$ cat config.mk
export PLATFORM = ihp-sg13g2
export DESIGN_NAME = imem_fetch_unit
export DESIGN_NICKNAME = d
export VERILOG_FILES = /design/src/rtl/imem_fetch_unit.sv
export SDC_FILE = /design/constraint.sdc
export NUM_CORES = 1
export LEC_CHECK = 0
export ABC_CLOCK_PERIOD_IN_PS = 1800
export BUFFER_PORTS_ARGS = -buffer_cell sg13g2_buf_2
export CORE_MARGIN = 20
export CORE_UTILIZATION = 56
export DETAILED_ROUTE_END_ITERATION = 8
export PLACE_DENSITY = 0.9
export SYNTH_ARGS = -nofsm -noshare
export SYNTH_HDL_FRONTEND = slang
export SYNTH_SLANG_ARGS = --single-unit
$ cat constraint.sdc
create_clock -name clock -period 1.8 [get_ports clock]
set_clock_uncertainty 0.2 [all_clocks]
set_input_delay 0.36 -clock clock [delete_from_list [all_inputs] [get_ports clock]]
set_output_delay 0.36 -clock clock [all_outputs]
set_load 0.005 [all_outputs]
$ cat src/rtl/imem_fetch_unit.sv
// Instruction fetch responder: issues PC addresses to a multi-cycle instruction
// memory and buffers returned words in a 2-entry queue. FETCH_BYPASS_EN adds a same-cycle ack-to-decode path.
module imem_fetch_unit (
    input  logic        clock,
    input  logic        reset,
    input  logic [11:0] pc_addr,
    input  logic        flush,
    input  logic        dec_stall,
    output logic        pc_stall,
    output logic        imem_req,
    output logic [11:0] imem_addr,
    input  logic        imem_ack,
    input  logic [31:0] imem_rdata,
    output logic        insn_valid,
    output logic [31:0] insn,
    output logic [11:0] insn_pc,
    output logic [1:0]  fetch_state
);

    typedef enum logic [1:0] {
        ST_IDLE = 2'd0,
        ST_WAIT = 2'd1,
        ST_DROP = 2'd2
    } state_t;

    // Handshake: imem_req rises with a new imem_addr and both hold until the
    // single-cycle imem_ack; a request is never withdrawn except by reset.
    state_t      state;
    logic [1:0]  count;
    logic        rd_ptr;
    logic        wr_ptr;
    logic [31:0] q_insn [2];
    logic [11:0] q_pc   [2];

    logic ack_wait;
    logic q_valid;
    logic bypass_hit;
    logic bypass_take;
    logic q_pop;
    logic q_push;
    logic room;
    logic capture;

    always_comb begin
        ack_wait = (state == ST_WAIT) && imem_ack;
        q_valid  = (count != 2'd0);
`ifdef FETCH_BYPASS_EN
        bypass_hit = ack_wait && !flush && (count == 2'd0);
`else
        bypass_hit = 1'b0;
`endif
        // A bypassed word that decode takes this cycle never occupies a slot.
        bypass_take = bypass_hit && !dec_stall;
        q_pop       = q_valid && !dec_stall && !flush;
        q_push      = ack_wait && !flush && !bypass_take;
        room        = ({1'b0, count} + {2'b00, q_push} + 3'd1) <= (3'd2 + {2'b00, q_pop});
        capture     = ((state == ST_IDLE) || ack_wait) && room && !flush;
        pc_stall    = reset || !(capture || flush);
    end

    assign insn_valid  = q_valid || bypass_hit;
    assign insn        = bypass_hit ? imem_rdata : q_insn[rd_ptr];
    assign insn_pc     = bypass_hit ? imem_addr  : q_pc[rd_ptr];
    assign fetch_state = state;

    always_ff @(posedge clock) begin
        if (reset) begin
            state     <= ST_IDLE;
            imem_req  <= 1'b0;
            imem_addr <= 12'd0;
            count     <= 2'd0;
            rd_ptr    <= 1'b0;
            wr_ptr    <= 1'b0;
            for (int i = 0; i < 2; i++) begin
                q_insn[i] <= 32'd0;
                q_pc[i]   <= 12'd0;
            end
        end else begin
            if (flush) begin
                count  <= 2'd0;
                rd_ptr <= 1'b0;
                wr_ptr <= 1'b0;
            end else begin
                if (q_push) begin
                    q_insn[wr_ptr] <= imem_rdata;
                    q_pc[wr_ptr]   <= imem_addr;
                    wr_ptr         <= ~wr_ptr;
                end
                if (q_pop) begin
                    rd_ptr <= ~rd_ptr;
                end
                count <= count + {1'b0, q_push} - {1'b0, q_pop};
            end

            case (state)
                ST_IDLE: begin
                    if (capture) begin
                        imem_addr <= pc_addr;
                        imem_req  <= 1'b1;
                        state     <= ST_WAIT;
                    end
                end
                ST_WAIT: begin
                    if (imem_ack) begin
                        if (capture) begin
                            imem_addr <= pc_addr;
                        end else begin
                            imem_req <= 1'b0;
                            state    <= ST_IDLE;
                        end
                    end else if (flush) begin
                        state <= ST_DROP;
                    end
                end
                ST_DROP: begin
                    // Wrong-path data: let the memory finish, then forget it.
                    if (imem_ack) begin
                        imem_req <= 1'b0;
                        state    <= ST_IDLE;
                    end
                end
                default: begin
                    imem_req <= 1'b0;
                    state    <= ST_IDLE;
                end
            endcase
        end
    end

endmodule
* Word level (Yosys, flattened, before mapping) *
Memories as Yosys holds them, arrays and structs flattened. A register that Yosys moved wholly into a read port is not among the register bits.
Cells that the tools add are included.

storage, ports and cells
  memories kept = 2
  bits in latches = 0
  bits in registers = 19
  memory bits (read-only) = 0
  memory bits (writable) = 88
  input port bits = 49
  word-level logic and storage cells = 75

memory list
  memory  words  width  read ports  clocked after memory_dff  wr ports  line  RTL
  q_insn  2      32     1           1                         2         32    logic [31:0] q_insn [2];
  q_pc    2      12     1           1                         2         33    logic [11:0] q_pc [2];

operators by class
  magnitude comparators = 1
  divide/modulo/power cells = 0
  $mul = 0
  add/subtract/negate cells = 5
  eq/ne operators = 8
  shift-type cells = 0
  muxes and demuxes = 30
  bitwise gates (word level) = 2
  reduce and logical (&&, ||, !) cells = 21

operator list
  operator                                              number
  two-way mux 12 bit                                    3
  two-way mux 32 bit                                    1
  OR reduction 32 bit                                   1
  case mux 12 bit (2 select lines)                      1
  two-way mux 1 bit                                     18
  OR reduction 12 bit                                   1
  two-way mux 2 bit                                     5
  != test 2 bit (second input constant)                 4
  AND reduction 4 bit                                   2
  logical AND 1 bit                                     6
  != test 3 bit (second input constant)                 2
  case mux 2 bit (3 select lines)                       1
  nonzero test 2 bit                                    2
  adder 2 x 1 -> 3 bit                                  1
  adder 2 x 1 -> 3 bit (first input constant)           1
  adder 3 x 1 -> 3 bit (second input constant)          1
  less-or-equal comparator 3 bit                        1
  zero test 1 bit                                       3
  logical OR 1 bit                                      3
  case mux 1 bit (3 select lines)                       1
  adder 2 x 1 -> 2 bit                                  1
  equality test 2 x 1 -> 1 bit (second input constant)  1
  equality test 2 bit (second input constant)           1
  zero test 2 bit                                       1
  4 further kinds                                       5

* Depth between registers and ports, before layout *
Gate-level depths: netlist of the first run.

  depth after elaboration = 11
  gate-level depth with buffers = 9
  depth with buffers taken out = 4

* Worst setup path before layout of the first run *
Ideal clock, no wire load.

  path kind = input -> output
  start point = input port imem_ack
  end point = output port pc_stall
  data arrival time = 1011 ps
  setup slack = 229 ps
  path buffers = 3
  stages on the path = 7
  cell sequence = nand3b_1 -> buf_4 -> a21o_1 -> and4_1 -> buf_4 -> buf_8 -> o21ai_1

on the way
  word-level cells in the longest chain between the ends = 10
  elaborated cells on any way between the ends = 11
  those cells by class = add/sub: 2; order compare: 1; reduce/logical: 8

RTL lines
  element                            line  RTL
  from (decl)                        12    input logic imem_ack,
  logical AND 1 bit *                45    ack_wait = (state == ST_WAIT) && imem_ack;
  logical AND 1 bit                  55    q_push = ack_wait && !flush && !bypass_take;
  adder 2 x 1 -> 3 bit               56    room = ({1'b0, count} + {2'b00, q_push} + 3'd1) <= (3'd2 + {2'b00, q_pop});
  adder 3 x 1 -> 3 bit               56
  less-or-equal comparator 3 bit     56
  logical AND 1 bit * (2 in series)  57    capture = ((state == ST_IDLE) || ack_wait) && room && !flush;
  logical OR 1 bit *                 58    pc_stall = reset || !(capture || flush);
  zero test 1 bit *                  58
  logical OR 1 bit *                 58
  to (decl)                          9     output logic pc_stall,

Mark *: on every way between the ends. The rest lies on a longest branch, timed or not.

* Worst setup path in the final report of the first run *
  start point = register state[1] (netlist: fetch_state[1])
  end point = output port pc_stall

on the way
  word-level cells in the longest chain between the ends = 11
  elaborated cells on any way between the ends = 13
  those cells by class = add/sub: 2; order compare: 1; eq/ne: 1; reduce/logical: 9

RTL lines
  element                            line  RTL
  from (decl)                        28    state_t state;
  from (signal assigned)             68    state <= ST_IDLE;
  from (signal assigned)             100   state <= ST_WAIT;
  from (signal assigned)             109   state <= ST_IDLE;
  equality test 2 x 1 -> 1 bit       45
  logical AND 1 bit                  45
  logical AND 1 bit                  55
  adder 2 x 1 -> 3 bit               56
  adder 3 x 1 -> 3 bit               56
  less-or-equal comparator 3 bit     56
  logical AND 1 bit * (2 in series)  57
  logical OR 1 bit *                 58
  zero test 1 bit *                  58
  logical OR 1 bit *                 58

Marked as above.

==> results_dict.tcl, run 1 <==
set metrics [dict create \
    status "complete, but fails checks" \
    violations "max-fanout violations" \
    routed_wl_um 19100 \
    n_antenna_cell 0 \
    relSlewSlack_pct 92.38 \
    yosysMostFrequentCell "o21ai_1" \
    cts_max_level 4 \
    num_rows 33 \
    wl_per_cell_um 21.80 \
    gp_congestion 0.5671 \
    grt_pass1_vias 4594 \
    num_vias 4501 \
    port_buffers 109 \
    die_y_um 170.7 \
    fmax_mhz 587.6 \
    fin_setup_tns_ps 0 \
    cts_sinks 108 \
    cts_made_buffers 17 \
    synth_seq_cells 108 \
    synth_commonest_cells "o21ai_1, nand2_1, dfrbpq_1" \
    worst_pin_slew_ps 191.0 \
    syn_area_per_cell_sq_um 16.26 \
    reg2reg_depth 8 \
    path_clk_slew_ps 40 \
    core_sq_um 16230 \
    yosysSeqAreaShare_pct 55.33 \
    synth_cells 588 \
    cap_violations 0 \
    synth_cell_types 26 \
    place_ws_ps 50.15 \
    nets 923 \
    grt_usage_pct 8.836 \
    die_w_um 170.7 \
    total_leakage_power_nw 339.0 \
    setup_ws_ps 98.24 \
    synth.area.top_cells "dfrbpq_1, o21ai_1, nand2_1, inv_1, buf_16" \
    setup_violations 0 \
    die-area_sq_um 29130 \
    holdCritPathClass "primary input to register" \
    cts_tree "done" \
    drtIter0Drc 222 \
    dp_hpwl_um 14900 \
    r2r_start "fetch_state[1]$_SDFFE_PP0P_" \
    drv_fanout 1 \
    hold_start "imem_rdata[14]" \
    yosys_warnings 1 \
    endpoint "pc_stall" \
    design.portCount 110 \
    fillers 714 \
    power_density_nw_per_um2 399.0 \
    report.final.slew_viol_count 0 \
    fin_crit_sh_pct 94.54 \
    ctsLongestPathBuffers 2 \
    route.detailed.drc 0 \
    fin_crit_ps 1702 \
    ys.flop_type "dfrbpq_1" \
    end_kind "output pin" \
    synth_area_leader_cell "dfrbpq_1" \
    crit_start "fetch_state[1]$_SDFFE_PP0P_" \
    tap_cells 0 \
    start_kind "register" \
    whs_path_depth 3 \
    r2r_slack_ps 190 \
    criticalPathCategory "register to output pin" \
    synth_top_area_share_pct 55.33 \
    r2r-end "q_insn[0][29]$_SDFFCE_PN0P_" \
    area_growth_pct 25.98 \
    grt_max_degree 17 \
    peakVddDrop_mv 14.85 \
    finalHoldViolations 0 \
    grt_pass1_wl_um 29390 \
    worstPathRequired_ps 1240 \
    avgViaCountPerCell 5.138 \
    start_util_pct 58.93 \
    antenna_left 0 \
    arrival_ps 1140 \
    first_pass_iters 4 \
    clockRootBuffer "buf_4" \
    rsz0062_at_grt "false" \
    crit_fanout 6 \
    syn_area_sq_um 9562 \
    drive_above_1_share_pct 16.44 \
    grt_overflow_total 0 \
    antenna_found_initial 0 \
    clock_latency_ps 330 \
]
[flip-flops by register name, summed over array words and instances (netlist names), named ones only]
| name | count |
|---|---|
| count | 2 |
| fetch_state | 2 |
| imem_addr | 12 |
| imem_req | 1 |
| q_insn | 64 |
| q_pc | 24 |
| rd_ptr | 1 |
| wr_ptr | 1 |
[layout make-up]
class | instances | area [sq um] | area share (%)
inverter | 95 | 517.1 | 4.293
timing repair buffer | 200 | 1992 | 16.54
clock buffer | 17 | 391.9 | 3.253
tie | 108 | 783.8 | 6.507
multi-input combinational | 344 | 3046 | 25.29
sequential | 108 | 5293 | 43.94
clock inverter | 4 | 21.77 | 0.1808
[critical path, stage by stage (launching register included)]
cell and delay [ps]:
dfrbpq_1 230, nand3b_1 150, a21o_1 140, and4_1 100, o21ai_1 90, buf_2 100
[layout by cell type, fill, tap and decap left out]
cell             n
inv_1           99
a221oi_1         1
a21oi_1          4
or2_1            3
mux2_1          13
buf_2          121
buf_8           17
o21ai_1        138
buf_1           44
nor3_1           4
nor4_2           2
nand2_1        135
a21o_1           1
buf_4            3
dlygate4sd3_1   32
xnor2_1          2
nand4_1          1
nor4_1           1
nor2b_1         24
and2_1           1
tiehi          108
dfrbpq_1       107
and3_1           1
nand3b_1         3
and4_1           1
nor2_1           9
dfrbpq_2         1
[cells by family (layout without fill, tap and decap cells)]
logic type                Yosys count  count (layout)  share of synthesized area (%)
AOI/OAI and AO/OA                 144             144                          13.76
buffers and inverters             135             316                          12.73
other                               1             108                        0.07590
DFF                               108             108                          55.33
and+or+nand+nor                   185             185                          15.33
xor gates and xnor gates            2               2                         0.3036
muxes                              13              13                          2.467
[worst min path at each step]
stage | to | slack [ps]
finish | q_insn[1][14]$_SDFFCE_PN0P_ | 20
global route | q_insn[1][14]$_SDFFCE_PN0P_ | 9
CTS | q_insn[0][5]$_SDFFCE_PN0P_ | 2
detailed placement | q_pc[1][2]$_SDFFCE_PN0P_ | 90
global placement | q_insn[1][27]$_SDFFCE_PN0P_ | 90
floorplan | q_insn[1][27]$_SDFFCE_PN0P_ | 80
[layer usage]
metal	vias up	GRT usage [%]	routed length, um
Metal5	-	0	7
Metal4	2	0.3476	761
Metal3	138	12.69	7661
Metal2	1964	23.68	10670
Metal1	2397	-	-
[power by group]
part           total, mW  internal (mW)  switching [mW]
combinational      0.280          0.139           0.141
clock               1.21          0.677           0.535
sequential          3.31           3.30          0.0192
[through the flow]
| step | hold WS, ps | utilization, % | cells | total power [mW] | instance area [sq um] |
|---|---|---|---|---|---|
| global route | 9.452 | 74.24 | 876 | 4.933 | 12050 |
| global placement | 86.14 | 68.31 | 822 | 3.569 | 11080 |
| finish | 18.94 | 74.24 | 876 | 4.806 | 12050 |
| floorplan | 76.22 | - | 695 | 3.517 | 10340 |
| detailed placement | 88.87 | 68.31 | 822 | 3.579 | 11080 |
| CTS | 1.582 | 74.01 | 874 | 4.826 | 12010 |
[what timing repair did]
| action | CTS | global route |
|---|---|---|
| hold buffers | 31 | 1 |
| gates resized for setup | 3 | 5 |
| pin swaps | 0 | 0 |
| endpoints found under the hold margin | 50 | 2 |
| cloned | 0 | 0 |
| setup buffers | 0 | 1 |
| endpoints found under the setup margin | 3 | 16 |
(Power assumes the default switching activity.)
==> inputs of run 2 (changes only) <==
--- a/config.mk
+++ b/config.mk
@@ -7,10 +7,12 @@
 export LEC_CHECK = 0
 export ABC_CLOCK_PERIOD_IN_PS = 1800
 export BUFFER_PORTS_ARGS = -buffer_cell sg13g2_buf_2
+export CAP_MARGIN = 20
 export CORE_MARGIN = 20
 export CORE_UTILIZATION = 56
 export DETAILED_ROUTE_END_ITERATION = 8
 export PLACE_DENSITY = 0.9
+export REMOVE_ABC_BUFFERS = 1
 export SYNTH_ARGS = -nofsm -noshare
 export SYNTH_HDL_FRONTEND = slang
 export SYNTH_SLANG_ARGS = --single-unit
==> constraint.sdc (replaced) <==
create_clock -name clock -period 1.8 [get_ports clock]
set_clock_uncertainty 0.2 [all_clocks]
set_input_delay 0.27 -clock clock [delete_from_list [all_inputs] [get_ports clock]]
set_output_delay 0.27 -clock clock [all_outputs]
set_load 0.005 [all_outputs]
==> results_dict.tcl, run 2 (synthesized netlist as in run 1, its figures left out) <==
set metrics [dict create \
    status "complete, but fails checks" \
    violations "max-fanout violations" \
    largest_reg_flops 64 \
    grt_overflow_total 0 \
    crit_fanout 4 \
    criticalPathCategory "primary input to output pin" \
    r2r-end "q_insn[0][12]$_SDFFCE_PN0P_" \
    wl_per_cell_um 21.90 \
    reg_top3 "q_insn: 64 flops, q_pc: 24 flops, imem_addr: 12 flops" \
    report.final.slew_viol_count 0 \
    start_kind "primary input" \
    path_buf_inv 4 \
    end_kind "output pin" \
    place_inst 822 \
    die-area_sq_um 29130 \
    drv_fanout 1 \
    route.detailed.drc 0 \
    multi_input_area_sq_um 3046 \
    cap_violations 0 \
    route.metal4.wl_um 524 \
    rsz0062_at_grt "false" \
    path_cells "buf_2 > dlygate4sd3_1 > inv_1 > o21ai_1 > and4_1 > o21ai_1 > buf_2" \
    largest-register "q_insn" \
    num_vias 4523 \
    gp_congestion 0.5289 \
    grt_usage_pct 9.156 \
    peakVddDrop_mv 10.75 \
    drive_above_1_share_pct 15.64 \
    fmax_mhz 573.9 \
    start_util_pct 58.93 \
    final_common_cell "o21ai_1" \
    area_growth_pct 27.99 \
    avgViaCountPerCell 5.088 \
    place_ws_ps 82.50 \
    core_sq_um 16230 \
    path_clk_slew_ps 30 \
    n_antenna_cell 0 \
    port_buffers 109 \
    critPathMaxStageDelay_ps 390 \
    grt_pass1_vias 4718 \
    relSlewSlack_pct 92.11 \
    fin_crit_sh_pct 96.80 \
    setup_ws_ps 57.52 \
    power_density_nw_per_um2 395.2 \
    grt_pass1_wl_um 30450 \
    r2r_start "fetch_state[1]$_SDFFE_PP0P_" \
    grt_max_degree 17 \
    layout.cells.non_filler 889 \
    drtIter0Drc 250 \
    reg2reg_depth 7 \
    whs_path_depth 4 \
    cp_slowest_cell "dlygate4sd3_1" \
    antenna_found_initial 0 \
    cts_tree "done" \
    r2r_slack_ps 200 \
    first_pass_iters 4 \
    path_delay_family "buffers and inverters" \
    ctsLongestPathBuffers 2 \
    worstPathRequired_ps 1330 \
    cts_max_level 4 \
    hold_start "dec_stall" \
    wl_metal2_um 10650 \
    fin_crit_ps 1742 \
    finalHoldViolations 0 \
    nets 936 \
    dr_wl_metal3_um 8293 \
    finalPower_mw 4.837 \
    clock_latency_ps 340 \
    design.portCount 110 \
    dp_hpwl_um 14680 \
    min_to "rd_ptr$_SDFFE_PP0P_" \
    setup_violations 0 \
    hold_ws_ps 25.63 \
    worst_pin_slew_ps 197.8 \
    antenna_left 0 \
    layout_common_cells "o21ai_1, nand2_1, buf_2" \
    clockRootBuffer "buf_4" \
    holdCritPathClass "primary input to register" \
    total_leakage_power_nw 335.5 \
    fillers 682 \
    die_w_um 170.7 \
    highest_layer "Metal4" \
    cts_made_buffers 17 \
    die_y_um 170.7 \
    num_rows 33 \
    tap_cells 0 \
    arrival_ps 1270 \
    routed_wl_um 19470 \
    regArea_sq_um 5291 \
    cts_sinks 108 \
]
## run 2: cell types whose count changed in the layout (fill, tap and decap cells not counted), sizes merged
cell and change:
dlygate4sd3 +13
## run 2: worst max path at each step
stage | slack, ps | cells past startpoint | startpoint | end
6_report | 60 | 7 | imem_ack | pc_stall
3_5_place_dp | 80 | 7 | imem_ack | q_insn[0][8]$_SDFFCE_PN0P_
3_3_place_gp | 150 | 7 | imem_ack | q_insn[0][18]$_SDFFCE_PN0P_
4_1_cts | 10 | 5 | fetch_state[1]$_SDFFE_PP0P_ | pc_stall
5_1_grt | 20 | 7 | imem_ack | pc_stall
2_1_floorplan | -520 | 4 | fetch_state[0]$_SDFFE_PP0P_ | q_insn[1][0]$_SDFFCE_PN0P_
## run 2: layout make-up
| type | instances | share of cell area, % |
|---|---|---|
| flip-flops and latches | 108 | 43.23 |
| multi-input cells | 344 | 24.89 |
| repair buffers | 213 | 17.87 |
| tie cells | 108 | 6.405 |
| inverters | 95 | 4.225 |
| clock buffers | 17 | 3.202 |
| clock inverters | 4 | 0.1779 |
## run 2: metal layers
metal   global-route usage [%]  vias to the layer above
Metal2                   23.87                     1995
Metal5                       0                        -
Metal4                 0.07899                        0
Metal1                       -                     2416
Metal3                   13.87                      112
## run 2: timing repair
| item | in CTS | in global routing |
|---|---|---|
| setup buffers | 0 | 1 |
| resized for setup | 0 | 1 |
| hold buffers | 45 | 0 |
| endpoints found under the hold margin | 78 | 0 |
| endpoints found under the setup margin | 0 | 3 |
## run 2: metrics by stage
step	util [%]	setup TNS [ps]	cell area, sq um
finish	75.42	0	12240
global route	75.42	0	12240
CTS	75.37	0	12230
detailed placement	68.29	0	11080
global placement	68.29	0	11080
floorplan	-	-46150	9638
## run 2: worst min-delay path, cell delays in order
cell and delay (ps):
buf_2 80, nor2_1 50, xnor2_1 90, nor2_1 30
## run 2: where the power goes
| part | total [mW] | internal, mW | switching (mW) |
|---|---|---|---|
| clock | 1.22 | 0.677 | 0.547 |
| combinational | 0.299 | 0.154 | 0.145 |
| sequential | 3.31 | 3.29 | 0.0186 |
==> inputs of run 3 (changes only) <==
--- a/config.mk
+++ b/config.mk
@@ -9,9 +9,10 @@
 export BUFFER_PORTS_ARGS = -buffer_cell sg13g2_buf_2
 export CAP_MARGIN = 20
 export CORE_MARGIN = 20
-export CORE_UTILIZATION = 56
+export CORE_UTILIZATION = 57
+export CTS_BUF_LIST = sg13g2_buf_4 sg13g2_buf_8
 export DETAILED_ROUTE_END_ITERATION = 8
-export PLACE_DENSITY = 0.9
+export PLACE_DENSITY = 0.92
 export REMOVE_ABC_BUFFERS = 1
 export SYNTH_ARGS = -nofsm -noshare
 export SYNTH_HDL_FRONTEND = slang
==> results_dict.tcl, run 3 (synthesized netlist as in run 1, its figures left out) <==
set metrics [dict create \
    status "complete, but fails checks" \
    violations "max-fanout violations" \
    reg_top3 "q_insn: 64 flops, q_pc: 24 flops, imem_addr: 12 flops" \
    start_kind "primary input" \
    ctsResizeCount 0 \
    wl_metal2_um 10820 \
    path_delay_family "buffers and inverters" \
    fin_crit_ps 1759 \
    path_buf_inv 2 \
    power_density_nw_per_um2 394.9 \
    crit_fanout 5 \
    grt_max_degree 17 \
    routed_wl_um 19580 \
    route.detailed.drc 0 \
    setup_ws_ps 41.29 \
    cp_slowest_cell "dlygate4sd3_1" \
    ctsLongestPathBuffers 2 \
    total_leakage_power_nw 322.4 \
    grt_pass1_vias 4750 \
    grt_usage_pct 9.292 \
    clock_latency_ps 330 \
    whs_path_depth 4 \
    num_vias 4621 \
    finalPower_mw 4.836 \
    clockRootBuffer "buf_4" \
    worst_pin_slew_ps 195.1 \
    drive_above_1_share_pct 15.15 \
    reg2reg_depth 8 \
    n_antenna_cell 0 \
    grt_overflow_total 0 \
    cts_tree "done" \
    drtIter0Drc 244 \
    layout_common_cells "o21ai_1, nand2_1, buf_2" \
    start_util_pct 59.37 \
    arrival_ps 1290 \
    cap_violations 0 \
    area_growth_pct 28.06 \
    nets 938 \
    num_rows 33 \
    layout.cells.non_filler 891 \
    first_pass_iters 5 \
    final_common_cell "o21ai_1" \
    cts_made_buffers 17 \
    tap_cells 0 \
    avgViaCountPerCell 5.186 \
    grtUsagemetal2_pct 24.67 \
    port_buffers 109 \
    post-route-util_pct 76.03 \
    die-area_sq_um 28740 \
    die_y_um 169.5 \
    end_kind "output pin" \
    relSlewSlack_pct 92.22 \
    antenna_found_initial 0 \
    largest_reg_flops 64 \
    antenna_left 0 \
    die_w_um 169.5 \
    design.portCount 110 \
    place_ws_ps 154.2 \
    metal4_usage_pct 0.06421 \
    worstPathRequired_ps 1330 \
    gr-max-usage-layer "Metal2" \
    critPathMaxStageDelay_ps 410 \
    cts_max_level 4 \
    grt_use_metal3_pct 13.79 \
    finalHoldViolations 0 \
    path_cells "dlygate4sd3_1 > nand3b_1 > a21o_1 > and4_1 > o21ai_1 > buf_2" \
    route.metal4.wl_um 571 \
    gp_congestion 0.5448 \
    path_clk_slew_ps 40 \
    report.final.slew_viol_count 0 \
    fin_crit_sh_pct 97.71 \
    hold_ws_ps 20.37 \
    path_depth 6 \
    grt_pass1_wl_um 30810 \
    place_inst 822 \
    wl_per_cell_um 21.98 \
    criticalPathCategory "primary input to output pin" \
    holdCritPathClass "primary input to register" \
    dp_hpwl_um 15180 \
    largest-register "q_insn" \
    core_sq_um 16110 \
    cts_sinks 108 \
    drv_fanout 1 \
    dr_wl_metal3_um 8188 \
    fmax_mhz 568.6 \
    peakVddDrop_mv 4.692 \
    setup_violations 0 \
]
==> run 3: final timing paths <==
check                                   start                          end  slack, ps
setup / recovery                     imem_ack                     pc_stall         40
hold / removal                      dec_stall          rd_ptr$_SDFFE_PP0P_         20
setup reg to reg  fetch_state[1]$_SDFFE_PP0P_  q_insn[1][10]$_SDFFCE_PN0P_        180
hold reg to reg      q_pc[1][1]$_SDFFCE_PN0P_     q_pc[1][1]$_SDFFCE_PN0P_        100
==> run 3: stage by stage <==
stage / setup TNS, ps / cell area (sq um)
floorplan: -46150 / 9638
global placement: 0 / 11080
detailed placement: 0 / 11080
CTS: 0 / 12230
global route: -21.30 / 12250
finish: 0 / 12250
==> run 3: routing by layer <==
metal / vias up / share of wire, %
Metal2: 2068 / 55
Metal4: 0 / 2.9
Metal3: 123 / 42
Metal5: - / 0
Metal1: 2430 / -
==> run 3: final cells by class <==
class                   count  area (sq um)
flip-flops and latches    108          5291
fillers                   685          3861
multi-input cells         344          3046
repair buffers            215          2194
tie cells                 108         783.8
inverters                  95         517.1
clock buffers              17         391.9
clock inverters             4         21.77
==> run 3: what timing repair did <==
item / CTS / global route
setup endpoints to repair: 0 / 1
setup buffers: 0 / 4
endpoints found under the hold margin: 77 / 0
hold buffers: 45 / 0
==> run 3: worst reg2reg max path: stages, from the launching register on <==
cell      delay [ps]
dfrbpq_1         230
nand3b_1         170
buf_1            100
buf_1            130
nor4_2           120
buf_2            160
buf_1            190
nand2_1          100
o21ai_1           70
==> run 3: power by group <==
part,internal (mW),switching (mW)
clock network,0.677,0.548
logic,0.152,0.144
registers,3.29,0.0183
